<file path="config.mk">
export PLATFORM = ihp-sg13g2
export DESIGN_NAME = mig_tt_sweep
export DESIGN_NICKNAME = d
export VERILOG_FILES = /design/src/rtl/mig_tt_sweep.sv
export SDC_FILE = /design/constraint.sdc
export NUM_CORES = 1
export LEC_CHECK = 0
export BUFFER_PORTS_ARGS = -buffer_cell sg13g2_buf_2
export CAP_MARGIN = 0
export CORE_MARGIN = 35
export CORE_UTILIZATION = 40
export CTS_CLUSTER_SIZE = 5
export DETAILED_ROUTE_END_ITERATION = 12
export GPL_ROUTABILITY_DRIVEN = 0
export GPL_TIMING_DRIVEN = 0
export PLACE_DENSITY = 0.56
export SLEW_MARGIN = 20
export SYNTH_ARGS = -nofsm -noshare
export SYNTH_HDL_FRONTEND = slang
export SYNTH_SLANG_ARGS = --single-unit
</file>
<file path="constraint.sdc">
create_clock -name clk -period 5.36 [get_ports clk]
set_input_delay 0.268 -clock clk [delete_from_list [all_inputs] [get_ports clk]]
set_output_delay 0.268 -clock clk [all_outputs]
set_load 0.1 [all_outputs]
</file>
<file path="src/rtl/mig_tt_sweep.sv">
// Programmable majority-inverter-graph evaluator that sweeps all 2^N_IN input patterns and streams the truth table.
// Define MIG_TT_POPCOUNT_EN to add the ones_cnt output (count of accepted 1 bits).
module mig_tt_sweep #(
  parameter int N_IN    = 7,
  parameter int N_NODES = 8,
  parameter int SEL_W   = $clog2(N_IN + N_NODES + 1),
  localparam int AW     = $clog2(N_NODES),
  localparam int NW     = $clog2(N_NODES + 1),
  localparam int PW     = 3 * (SEL_W + 1)
) (
  input  logic             clk,
  input  logic             rst,
  input  logic             prog_we,
  input  logic [AW-1:0]    prog_addr,
  input  logic [PW-1:0]    prog_data,
  input  logic [NW-1:0]    num_nodes,
  input  logic [SEL_W-1:0] out_sel,
  input  logic             out_inv,
  input  logic             start,
  output logic             busy,
  output logic             tt_valid,
  input  logic             tt_ready,
  output logic             tt_bit,
  output logic [N_IN-1:0]  tt_index,
  output logic             done
`ifdef MIG_TT_POPCOUNT_EN
  ,
  output logic [N_IN:0]    ones_cnt
`endif
);

  typedef enum logic [1:0] {IDLE, EVAL, EMIT, DONE} state_t;

  state_t             state_reg;
  logic [PW-1:0]      prog_mem [N_NODES];
  logic [N_NODES-1:0] node_reg;
  logic [N_IN-1:0]    pattern_reg;
  logic [NW-1:0]      node_cnt_reg;
  logic [NW-1:0]      nn_reg;
  logic [SEL_W-1:0]   out_sel_reg;
  logic               out_inv_reg;

  logic [PW-1:0]      cur_prog;
  logic [2:0]         op_val;
  logic               maj_val;
  logic               out_val;
  logic [NW-1:0]      nn_clamp;
  logic               last_node;
  logic               last_pat;

  // Only nodes below 'limit' are valid sources; anything else (forward, self, out of range) reads 0.
  function automatic logic operand(input logic [SEL_W-1:0] sel, input logic [N_IN-1:0] pat,
                                   input logic [N_NODES-1:0] nodes, input logic [NW-1:0] limit);
    logic v;
    v = 1'b0;
    for (int j = 0; j < N_IN; j++)
      if (int'(sel) == j + 1) v = pat[j];
    for (int k = 0; k < N_NODES; k++)
      if (int'(sel) == N_IN + 1 + k && k < int'(limit)) v = nodes[k];
    return v;
  endfunction

  assign cur_prog = prog_mem[node_cnt_reg[AW-1:0]];

  genvar gi;
  generate
    for (gi = 0; gi < 3; gi++) begin : g_op
      assign op_val[gi] = operand(cur_prog[gi*(SEL_W+1) +: SEL_W], pattern_reg, node_reg, node_cnt_reg)
                          ^ cur_prog[gi*(SEL_W+1) + SEL_W];
    end
  endgenerate

  assign maj_val   = (op_val[0] & op_val[1]) | (op_val[0] & op_val[2]) | (op_val[1] & op_val[2]);
  assign out_val   = operand(out_sel_reg, pattern_reg, node_reg, nn_reg) ^ out_inv_reg;
  assign nn_clamp  = (num_nodes > NW'(N_NODES)) ? NW'(N_NODES) : num_nodes;
  assign last_node = (node_cnt_reg == nn_reg - NW'(1));
  assign last_pat  = &pattern_reg;

  always_ff @(posedge clk) begin
    if (rst) begin
      state_reg    <= IDLE;
      node_reg     <= '0;
      pattern_reg  <= '0;
      node_cnt_reg <= '0;
      nn_reg       <= '0;
      out_sel_reg  <= '0;
      out_inv_reg  <= 1'b0;
      for (int i = 0; i < N_NODES; i++) prog_mem[i] <= '0;
    end else begin
      case (state_reg)
        IDLE: begin
          if (prog_we) prog_mem[prog_addr] <= prog_data;
          if (start) begin
            nn_reg       <= nn_clamp;
            out_sel_reg  <= out_sel;
            out_inv_reg  <= out_inv;
            pattern_reg  <= '0;
            node_cnt_reg <= '0;
            state_reg    <= (nn_clamp == '0) ? EMIT : EVAL;
          end
        end
        EVAL: begin
          node_reg[node_cnt_reg[AW-1:0]] <= maj_val;
          if (last_node) begin
            node_cnt_reg <= '0;
            state_reg    <= EMIT;
          end else begin
            node_cnt_reg <= node_cnt_reg + NW'(1);
          end
        end
        EMIT: begin
          if (tt_ready) begin
            if (last_pat) begin
              state_reg <= DONE;
            end else begin
              pattern_reg <= pattern_reg + N_IN'(1);
              state_reg   <= (nn_reg == '0) ? EMIT : EVAL;
            end
          end
        end
        default: state_reg <= IDLE;
      endcase
    end
  end

  // Outputs decode straight from registered state, so they hold steady through a stall.
  assign busy     = (state_reg != IDLE);
  assign tt_valid = (state_reg == EMIT);
  assign tt_bit   = tt_valid & out_val;
  assign tt_index = pattern_reg;
  assign done     = (state_reg == DONE);

`ifdef MIG_TT_POPCOUNT_EN
  logic [N_IN:0] ones_cnt_reg;

  always_ff @(posedge clk) begin
    if (rst)
      ones_cnt_reg <= '0;
    else if (state_reg == IDLE && start)
      ones_cnt_reg <= '0;
    else if (state_reg == EMIT && tt_ready && out_val)
      ones_cnt_reg <= ones_cnt_reg + (N_IN+1)'(1);
  end

  assign ones_cnt = ones_cnt_reg;
`endif

endmodule

</file>
# Word level (Yosys, flattened, before mapping)
# Memory sizes are Yosys's and may differ from the RTL's. A register that Yosys moved wholly into a read port is not among the register bits.
# Index checks and enable logic that the tools add are counted.
[word_totals] regBits=30 ramBits=120 inputBits=32 mem_count=1
[mem_list] name="prog_mem" depth=8 word_bits=15 rd=1 rd_ports_with_merged_regs=1 write_ports=8 line_no="35" text="logic [PW-1:0] prog_mem [N_NODES];"
[classes] n_lt_le_gt_ge=19 bitwise_logic=10 muxes=89 reduce_logical=45 n_addsub=3 eq_ne=68
[op_table] operator="4-bit equality test, second input constant" n=32
[op_table] operator="1-bit two-way mux" n=68
[op_table] operator="4-bit by 3-bit equality test with 1-bit output, second input constant" n=16
[op_table] operator="1-bit logical AND" n=33
[op_table] operator="4-bit by 2-bit equality test with 1-bit output, second input constant" n=8
[op_table] operator="3-bit by 4-bit less-than comparator with 1-bit output, first input constant" n=8
[op_table] operator="7-bit two-way mux" n=3
[op_table] operator="4-bit by 1-bit equality test with 1-bit output, second input constant" n=4
[op_table] operator="1-bit by 4-bit less-than comparator with 1-bit output, first input constant" n=4
[op_table] operator="2-bit by 4-bit less-than comparator with 1-bit output, first input constant" n=4
[op_table] operator="15-bit two-way mux" n=1
[op_table] operator="15-bit OR reduction" n=1
[op_table] operator="7-bit one-hot mux with 2 select lines" n=1
[op_table] operator="2-bit two-way mux" n=6
[op_table] operator="4-bit two-way mux" n=3
[op_table] operator="3-bit two-way mux" n=3
[op_table] operator="8-bit bitwise mux" n=1
[op_table] operator="4-bit zero test" n=2
[op_table] operator="4-bit one-hot mux with 2 select lines" n=1
[op_table] operator="7-bit by 1-bit adder with 7-bit output, second input constant" n=1
[op_table] operator="7-bit AND reduction" n=1
[op_table] operator="2-bit != test, second input constant" n=3
[op_table] operator="2-bit one-hot mux with 3 select lines" n=1
[op_table] operator="2-bit nonzero test" n=3
[op_table] operator="other kinds (17)" n=26

# Longest topological paths before layout
# Gate-level depths: netlist of the first run.
[logic_depth] word_depth=21 mapped_depth=12

# Worst setup path after synthesis of the first run
# OpenSTA, ideal clock, no wires.
[synth_timing] path_kind="register -> output" from="register pattern_reg[0] (netlist: tt_index[0])" to="output port tt_bit" arrival_ns=1.775 stages_incl_launch_ff=7 t_required_ns=5.092 path_slack_ns=3.317 n_path_buf=1 path_cell_list="dfrbpq_1 > buf_1 > mux2_1 > a22oi_1 > mux4_1 > xor2_1 > nor2_1"
[synth_between] elab_chain_cells=17
[synth_lines] item="start: declaration" line_no="37" text="logic [N_IN-1:0] pattern_reg;"
[synth_lines] item="start signal: assignment" line_no="116" text="pattern_reg <= pattern_reg + N_IN'(1);"
[synth_lines] item="1-bit two-way mux (7 in series)" line_no="57" text="if (int'(sel) == j + 1) v = pat[j];"
[synth_lines] item="1-bit two-way mux (8 in series)" line_no="59" text="if (int'(sel) == N_IN + 1 + k && k < int'(limit)) v = nodes[k];"
[synth_lines] item="1-bit XOR" line_no="74" text="assign out_val = operand(out_sel_reg, pattern_reg, node_reg, nn_reg) ^ out_inv_reg;"
[synth_lines] item="1-bit AND" line_no="129" text="assign tt_bit = tt_valid & out_val;"
[synth_lines] item="end: declaration" line_no="23" text="output logic tt_bit,"
# No other way between the ends.

==> impl_metrics.py, run 1 <==
metrics = {
    "synth": {
        "ys_types": 32,
        "synth.most_common_cell": "dfrbpq_1",
        "ys_ff_latch": 153,
        "yosysWarningCount": 1,
        "yosys.area.top_type": "dfrbpq_1",
        "synth_area_leaders": "dfrbpq_1 48%, mux2_1 11%, mux4_1 9.1%, nand2_1 6.9%, o21ai_1 4.9%",
        "syn_inst": 850,
        "yosysSeqAreaShare": 0.4835,
        "syn_area_per_cell_sq_um": 18.24,
        "syn_area_sq_mm": 0.01550,
        "synth_commonest_cells": "153 x dfrbpq_1, 148 x nand2_1, 96 x mux2_1",
        "yosys_most_used_dff": "dfrbpq_1",
        "synth_top_area_frac": 0.4835,
    },
    "worst_setup_path": {
        "slowest_stage": "buf_1",
        "reg2reg_to": "node_reg[6]",
        "cp_common_cell": "buf_1",
        "critPathLaunchType": "register",
        "cp-end-kind": "register",
        "path_max_fanout": 8,
        "rrSetupSlack_ns": 2.26,
        "rr_worst_depth": 13,
        "slowest_delay_ns": 0.37,
        "crit_family": "buffers and inverters",
        "worstSetupPathType": "reg -> reg",
        "worstPathArrival_ns": 3.33,
        "crit_chain": "buf_16 > buf_1 > buf_16 > buf_1 > buf_2 > buf_1 > mux2_1 > mux4_1 > mux2_1 > xnor2_1 > nand3_1 > a21oi_2 > a21oi_1",
        "cp_data_required_time_ns": 5.59,
        "cp.depth": 13,
        "path_buf_inv": 6,
    },
    "timing": {
        "timing.final.hold_violations": 0,
        "finalCritPeriodShare": 0.5780,
        "maxSlewViolCount": 0,
        "rsz0062_at_grt": "false",
        "fin_skew_ns": 0.02473,
        "period_minus_slack_ns": 3.098,
        "timing.hold.ws_ns": 0.07675,
        "worst_slack_ns": 2.262,
        "slew_headroom": 0.8208,
        "final.setup.tns_ns": 0,
        "fmax_ghz": 0.3228,
        "fanout_violations": 1,
        "setup_violations": 0,
        "worst_slew_pin_slew_ns": 0.4494,
    },
    "placed_design": {
        "dp_slack_ns": 2.245,
        "hpwl_microns": 27570,
        "place.port_buffers": 24,
        "dp.cells": 1076,
    },
    "cts": {
        "cts_hold_buf": 0,
        "clock_latency_ns": 0.38,
        "cts_tree": "done",
        "h-tree-depth": 5,
        "clk_pin_slew_worst_paths_ns": 0.02,
        "cts_root_buf": "buf_8",
        "cts_buffers": 49,
        "cts_buffer_depth": 3,
        "cts_resized": 0,
        "numClockSinks": 153,
        "cts_setup_buffers": 0,
    },
    "drt": {
        "routed_via_density": 5.816,
        "wire_per_inst_microns": 31.73,
        "ant_nets": 0,
        "drt-total-wl_microns": 35920,
        "vias": 6584,
        "drt_drc_violations_left": 0,
        "drt_pass1_iterations": 5,
        "drt_iter0_markers": 313,
    },
    "status": {
        "violations": "max-fanout violations",
        "run_status": "finished with violations",
    },
    "hold_path": {
        "hp-class": "in -> reg",
        "hold_path_end": "out_sel_reg[2]",
        "worstHoldPathCells": 3,
        "min_from": "out_sel[2]",
    },
    "die": {
        "row_count": 51,
        "start_util": 0.4086,
        "tap_cells": 0,
        "chipWidth_microns": 266.9,
        "ioPinCount": 43,
        "core-area_sq_mm": 0.03794,
        "dieHeight_microns": 266.9,
        "dieArea_sq_mm": 0.07122,
    },
    "final_layout": {
        "fin_nets": 1159,
        "largest_reg_flops": 120,
        "drive_gt1_frac": 0.07774,
        "area_growth_syn_to_layout_pct": 20.81,
        "instances_no_fill": 1132,
        "n_fill_cell": 2198,
        "diodes": 0,
    },
    "global_route": {
        "grt-ovfl-total": 0,
        "grt_pass1_vias": 6956,
        "grt_first_pass_wirelength_microns": 52840,
        "grt_max_degree": 17,
        "grt_util_all_layers": 0.06597,
        "antenna_found_initial": 0,
    },
    "flow_run": {
        "maxCapViolCount": 0,
    },
    "power": {
        "p_leak_nw": 1294,
        "powerDensity_mw_per_mm2": 170.3,
        "vdd.ir_drop.worst_v": 0.002218,
    },
}
==> tightest hold or removal path: cells and delay by family <==
kind,cells,cell delay (ns)
buffers and inverters,1,0.06
AO/OA/AOI/OAI,1,0.05
AND/OR/NAND/NOR,1,0.03
==> report_power, final <==
group	internal [mW]	switching, mW
sequential	1.60	0.0126
combinational	0.120	0.160
clock	0.889	0.409
==> layout by cell type (no fill, tap or decap), drive strengths merged <==
master  synthesis  routed
buf            91     214
o21ai          84      84
nand2         148     148
nor2           32      32
mux4           37      37
a21o            5       5
mux2           96      96
nand3           9       9
nor2b          73      73
and4            2       2
or4             2       2
dfrbpq        153     153
nand2b          4       4
a221oi          4       4
nor3           15      15
xnor2           5       5
nand3b         10      10
tiehi           1     153
inv            19      26
and2            5       5
nor4            3       3
xor2            2       2
and3            2       2
a22oi           3       3
nand4           1       1
a21oi          42      42
or2             2       2
==> area by class of cell <==
type                            count  area [sq um]  area share
Multi-Input combinational cell    586          7096      0.3789
Buffer                             91         800.2     0.04272
Sequential cell                   153          7495      0.4002
Tie cell                          153          1110     0.05929
Timing Repair Buffer               74         580.6     0.03100
Clock buffer                       49          1504     0.08031
Inverter                           19         103.4    0.005522
Clock inverter                      7         38.10    0.002034
==> worst max path at each step <==
stage                     slack [ns]         from     endpoint
after floorplan                 3.32  tt_index[0]       tt_bit
after global placement          3.26     register  node_reg[6]
after detailed placement        2.25     register  node_reg[5]
after CTS                       2.24     register  node_reg[5]
after global routing            2.08     register  node_reg[0]
final                           2.26     register  node_reg[6]
==> layer usage <==
| metal | track usage | vias up | routed length [microns] |
|---|---|---|---|
| Metal1 | - | 3472 | - |
| Metal2 | 0.1492 | 3009 | 17790 |
| Metal3 | 0.1163 | 99 | 17210 |
| Metal4 | 0.001413 | 4 | 900 |
| Metal5 | 0 | - | 13 |
==> cells by family (layout without fill, tap and decap cells) <==
| kind of cell | Yosys count | count (layout) | synth area share |
|---|---|---|---|
| simple gates | 308 | 308 | 0.1639 |
| flops | 153 | 153 | 0.4835 |
| compound gates | 138 | 138 | 0.08403 |
| mux | 133 | 133 | 0.2033 |
| buf+inv | 110 | 240 | 0.05829 |
| xor+xnor | 7 | 7 | 0.006554 |
| other cells | 1 | 153 | 0.0004682 |
==> metrics by stage <==
stage          utilization  cell area (sq um)  total power, mW
2_1_floorplan            -              16610            1.825
3_3_place_gp        0.4434              16820            1.891
3_5_place_dp        0.4530              17190            1.904
4_1_cts             0.4936              18730            3.198
5_1_grt             0.4936              18730            3.280
6_report            0.4936              18730            3.190
No activity file was read; power rests on OpenSTA's default activity.
==> inputs of run 2 (changes only) <==
ABC_AREA = 1   (was unset)
clock period = 3.2 ns   (was 5.36 ns; I/O delays follow)
==> run 2 against run 1 <==
Area after synthesis decreased by 0.18%. The flow still finishes with violations (max-fanout violations). Worst setup slack worse by 2.0 ns. Utilization up 0.77 points. Fmax is 6.5% higher. Clock power is 68% higher. Sequential power up 72%. Highest routed layer unchanged. Register-to-register slack worse by 2.0 ns.
==> impl_metrics.py, run 2 <==
metrics = {
    "drt": {
        "wire_per_inst_microns": 28.34,
        "dr_wl_metal3_microns": 18240,
        "ant_nets": 0,
        "vias": 8077,
        "metal4_length_microns": 1556,
        "drt_drc_violations_left": 0,
        "drt_iter0_markers": 408,
        "drt-total-wl_microns": 39540,
        "drt-metal2-wl_microns": 19710,
        "routed_via_density": 5.790,
        "drt_pass1_iterations": 5,
    },
    "cts": {
        "cts_buffer_depth": 3,
        "cts_buffers": 49,
        "clk_pin_slew_worst_paths_ns": 0.03,
        "cts_tree": "done",
        "clock_latency_ns": 0.37,
        "numClockSinks": 153,
        "h-tree-depth": 5,
        "cts_root_buf": "buf_8",
    },
    "global_route": {
        "antenna_found_initial": 0,
        "grt_pass1_vias": 7901,
        "grt_max_degree": 17,
        "grt-ovfl-total": 0,
        "grt_util_all_layers": 0.07161,
        "grt_first_pass_wirelength_microns": 58060,
    },
    "final_layout": {
        "stdcell_area_sq_mm": 0.01897,
        "final_common_cell": "nand2_1",
        "utilization": 0.5013,
        "fin_nets": 1422,
        "layout_common_cells": "222 x nand2_1, 190 x o21ai_1, 153 x dfrbpq_1, 153 x tiehi, 116 x inv_1",
        "area_growth_syn_to_layout_pct": 22.61,
        "diodes": 0,
        "largest_reg_flops": 120,
        "n_fill_cell": 2308,
        "drive_gt1_frac": 0.1032,
    },
    "worst_setup_path": {
        "cp_data_required_time_ns": 3.44,
        "worstSetupPathType": "reg -> reg",
        "crit_chain": "buf_16 > inv_8 > buf_16 > buf_1 > buf_16 > buf_1 > buf_8 > buf_1 > buf_8 > buf_1 > o21ai_1 > o21ai_1 > nor2_1 > a21oi_2 > nand3_1 > nand2_1 > nand2_1 > nand2_1 > nand2_1 > nand2_2 > nand2_2 > a21oi_1",
        "path_max_fanout": 8,
        "cp-end-kind": "register",
        "slowest_stage": "buf_1",
        "critPathLaunchType": "register",
        "slowest_delay_ns": 0.24,
        "crit_family": "buffers and inverters",
        "path_buf_inv": 10,
        "worstPathArrival_ns": 3.15,
    },
    "power": {
        "p_leak_nw": 1262,
        "powerDensity_mw_per_mm2": 304.4,
        "vdd.ir_drop.worst_v": 0.004591,
        "power_mw": 5.776,
    },
    "placed_design": {
        "hpwl_microns": 30600,
        "dp_slack_ns": 0.1699,
        "placed_area_sq_mm": 0.01728,
        "place.port_buffers": 42,
    },
    "die": {
        "core-area_sq_mm": 0.03785,
        "dieHeight_microns": 266.7,
        "row_count": 51,
        "dieArea_sq_mm": 0.07112,
        "ioPinCount": 43,
        "tap_cells": 0,
        "chipWidth_microns": 266.7,
        "start_util": 0.4089,
    },
    "synth": {
        "ys_types": 32,
        "syn_area_per_cell_sq_um": 14.17,
        "yosysWarningCount": 1,
        "synth_commonest_cells": "222 x nand2_1, 190 x o21ai_1, 153 x dfrbpq_1",
        "syn_inst": 1092,
        "ys_ff_latch": 153,
        "yosysSeqAreaShare": 0.4844,
        "yosys_most_used_dff": "dfrbpq_1",
        "syn_area_sq_mm": 0.01548,
        "synth_top_area_frac": 0.4844,
        "synth.most_common_cell": "nand2_1",
        "synth_area_leaders": "dfrbpq_1 48%, o21ai_1 11%, nand2_1 10%, a21oi_1 4.6%, nor2_1 3.8%",
        "yosys.area.top_type": "dfrbpq_1",
    },
    "timing": {
        "setup_violations": 0,
        "fmax_ghz": 0.3436,
        "finalCritPeriodShare": 0.9094,
        "fanout_violations": 1,
        "maxSlewViolCount": 0,
        "worst_slack_ns": 0.2899,
        "rsz0062_at_grt": "false",
        "fin_skew_ns": 0.01287,
        "final.setup.tns_ns": 0,
        "slew_headroom": 0.8523,
        "worst_slew_pin_slew_ns": 0.3704,
        "timing.final.hold_violations": 0,
        "period_minus_slack_ns": 2.910,
    },
    "status": {
        "run_status": "finished with violations",
        "violations": "max-fanout violations",
    },
    "flow_run": {
        "maxCapViolCount": 0,
    },
    "hold_path": {
        "hp-class": "in -> reg",
    },
}
==> run 2: worst register-to-register path: cells and delay by family, from the launching register on <==
kind | cells | stage delay (ns)
and+or+nand+nor | 8 | 0.64
buffers and inverters | 10 | 1.46
DFF | 1 | 0.20
AOI/OAI and AO/OA | 4 | 0.47
==> run 2: report_power, final <==
part           total (mW)  internal [mW]  switching, mW
clock                2.19           1.49          0.698
sequential           2.77           2.73         0.0416
combinational       0.818          0.244          0.573
==> run 2: final cells by class <==
cell class	instances	area (sq um)	area share
plain buffers	53	729.4	0.03844
clock buffers	49	1504	0.07928
clock inverters	7	38.10	0.002008
inverters	113	633.2	0.03337
multi-input cells	772	6615	0.3487
flip-flops and latches	153	7495	0.3950
tie cells	153	1110	0.05853
repair buffers	95	847.3	0.04466
==> run 2: stage by stage <==
| step | hold slack [ns] | cells |
|---|---|---|
| after floorplan | 0.2595 | 1244 |
| after global placement | 0.2754 | 1286 |
| after detailed placement | 0.2787 | 1330 |
| after CTS | 0.001465 | 1395 |
| after global routing | 0.007756 | 1395 |
| final | 0.01290 | 1395 |
==> run 2: logic make-up after synthesis <==
kind of cell | synth area share
XOR/XNOR | 0.003752
buffers and inverters | 0.08805
AND/OR/NAND/NOR | 0.2537
multiplexers | 0.003517
AO/OA/AOI/OAI | 0.1661
flip-flops | 0.4844
other | 0.0004690
==> run 2: per-layer routing <==
metal | track usage | vias to the layer above | share of wire
Metal4 | 0.0004710 | 4 | 0.039
Metal3 | 0.1210 | 227 | 0.46
Metal2 | 0.1695 | 3702 | 0.50
Metal1 | - | 4144 | -
Metal5 | 0 | - | 0.00086
==> run 2: path summary, 6_finish.rpt <==
check / to / start / cells after the start / slack, ns
worst max-delay path: node_reg[6] / register / 22 / 0.29
worst min-delay path: state_reg[1] / tt_ready / 3 / 0.01
worst max register to register: node_reg[6] / register / 22 / 0.29
worst min register to register: prog_mem[6][7] / prog_mem[6][7] / 2 / 0.29
==> run 2: repair_timing <==
action / CTS / global route
hold buffers: 9 / 0
hold endpoints to repair: 9 / 0
resized for setup: 0 / 1
setup buffers: 0 / 0
endpoints found under the setup margin: 0 / 8
==> inputs of run 3 (changes only) <==
ABC_AREA = unset   (was 1)
==> run 3 against run 2 <==
The run still ends with max-fanout violations unresolved. Combinational power shrank 41%. Sequential power shrank 3%. Register-to-register slack lost 0.03 ns. Final cell count shrank 18%.
==> impl_metrics.py, run 3 (same netlist as run 1, synthesis figures left out) <==
metrics = {
    "timing": {
        "maxSlewViolCount": 0,
        "worst_slew_pin_slew_ns": 0.4478,
        "final.setup.tns_ns": 0,
        "slew_headroom": 0.8214,
        "fin_skew_ns": 0.02111,
        "fanout_violations": 1,
        "worst_slack_ns": 0.2567,
        "finalCritPeriodShare": 0.9198,
        "rsz0062_at_grt": "false",
        "fmax_ghz": 0.3398,
        "timing.final.hold_violations": 0,
        "setup_violations": 0,
        "period_minus_slack_ns": 2.943,
    },
    "power": {
        "swShare": 0.1821,
        "intPower_mw": 4.375,
        "combPwrFrac": 0.090,
        "seqPwrFrac": 0.504,
        "clock_power_share": 0.406,
        "power_switching_mw": 0.9745,
        "p_leak_nw": 1286,
        "vdd.ir_drop.worst_v": 0.003817,
        "powerDensity_mw_per_mm2": 282.7,
    },
    "drt": {
        "ant_nets": 0,
        "routed_via_density": 5.806,
        "drt_drc_violations_left": 0,
        "vias": 6642,
        "drt_iter0_markers": 293,
        "drt_pass1_iterations": 4,
        "wire_per_inst_microns": 31.54,
        "drt-total-wl_microns": 36090,
    },
    "placed_design": {
        "dp_slack_ns": 0.08506,
        "placed_area_sq_mm": 0.01719,
        "dp.cells": 1076,
        "place.port_buffers": 24,
        "hpwl_microns": 27570,
    },
    "final_layout": {
        "largest_reg_flops": 120,
        "stdcell_area_sq_mm": 0.01893,
        "layout_common_cells": "153 x dfrbpq_1, 153 x tiehi, 148 x nand2_1, 126 x buf_1, 96 x mux2_1",
        "utilization": 0.4989,
        "drive_gt1_frac": 0.07780,
        "diodes": 0,
        "instances_no_fill": 1144,
        "area_growth_syn_to_layout_pct": 22.09,
        "fin_nets": 1171,
    },
    "die": {
        "dieHeight_microns": 266.9,
        "core-area_sq_mm": 0.03794,
        "tap_cells": 0,
        "ioPinCount": 43,
        "row_count": 51,
        "chipWidth_microns": 266.9,
        "start_util": 0.4086,
        "dieArea_sq_mm": 0.07122,
    },
    "status": {
        "violations": "max-fanout violations",
        "run_status": "finished with violations",
    },
    "cts": {
        "cts_buffers": 49,
        "numClockSinks": 153,
        "h-tree-depth": 5,
        "cts_setup_buffers": 0,
        "cts_buffer_depth": 3,
        "cts_tree": "done",
        "clk_pin_slew_worst_paths_ns": 0.03,
        "cts_root_buf": "buf_8",
        "clock_latency_ns": 0.38,
    },
    "global_route": {
        "grt-ovfl-total": 0,
        "grt_max_degree": 17,
        "antenna_found_initial": 0,
        "grt_util_all_layers": 0.06623,
        "grt_first_pass_wirelength_microns": 53090,
        "grt_pass1_vias": 7003,
    },
    "worst_setup_path": {
        "worstPathArrival_ns": 3.18,
        "cp-end-kind": "register",
        "path_max_fanout": 8,
        "cp_data_required_time_ns": 3.44,
        "critPathLaunchType": "register",
        "worstSetupPathType": "reg -> reg",
    },
    "hold_path": {
        "hp-class": "in -> reg",
        "min_from": "prog_data[6]",
    },
    "flow_run": {
        "maxCapViolCount": 0,
    },
}
-- run 3: changes by cell type in the layout (fill, tap and decap cells not counted), sizes merged, moves of 53 or more --
cell	before	now
o21ai	190	84
inv	120	26
mux2	3	96
nand2	237	148
nand3	64	9
nor2	85	32
-- run 3: layout make-up --
type	instances	area [sq um]
fillers	2183	19010
tie cells	153	1110
flip-flops and latches	153	7495
inverters	19	103.4
repair buffers	86	778.4
clock inverters	7	38.10
plain buffers	91	800.2
clock buffers	49	1504
multi-input cells	586	7096
-- run 3: power groups by stage --
stage | clock network [mW] | registers [mW] | logic, mW
2_1_floorplan | 0 | 2.72 | 0.342
3_3_place_gp | 0 | 2.72 | 0.447
3_5_place_dp | 0 | 2.72 | 0.469
4_1_cts | 2.19 | 2.70 | 0.478
5_1_grt | 2.28 | 2.70 | 0.521
6_report | 2.17 | 2.70 | 0.480
-- run 3: worst max-delay path, stage by stage (launching register included) --
cell and delay (ns):
dfrbpq_1 0.19, buf_4 0.11, buf_1 0.30, buf_4 0.22
buf_1 0.32, buf_2 0.19, buf_1 0.31, mux4_1 0.21
a21oi_1 0.22, mux2_1 0.23, xnor2_1 0.10, nand3_1 0.11
a21oi_2 0.20, a21oi_1 0.11
-- run 3: metrics by stage --
| stage | power [mW] | hold WS [ns] |
|---|---|---|
| after global placement | 3.167 | 0.2881 |
| after CTS | 5.365 | 0.01880 |
| final | 5.351 | 0.04713 |
| after detailed placement | 3.189 | 0.2907 |
| after floorplan | 3.057 | 0.2463 |
| after global routing | 5.503 | 0.002984 |
-- run 3: layer usage --
layer / track usage / routed length (microns) / up-vias
Metal5: 0 / 21 / -
Metal4: 0.001413 / 1015 / 2
Metal3: 0.1166 / 17250 / 111
Metal2: 0.1500 / 17790 / 3032
Metal1: - / - / 3497
-- run 3: repair_timing --
item | in CTS | in global routing
setup endpoints to repair | 0 | 8
hold endpoints to repair | 10 | 3
hold buffers | 10 | 2
gates resized for setup | 0 | 1
-- run 3: path summary, 6_finish.rpt --
| path | slack, ns | depth (start not counted) | endpoint |
|---|---|---|---|
| worst max-delay path | 0.26 | 13 | node_reg[6] |
| worst min register to register | 0.30 | 2 | prog_mem[2][2] |
| worst max register to register | 0.26 | 13 | node_reg[6] |
| worst min-delay path | 0.05 | 3 | prog_mem[6][6] |
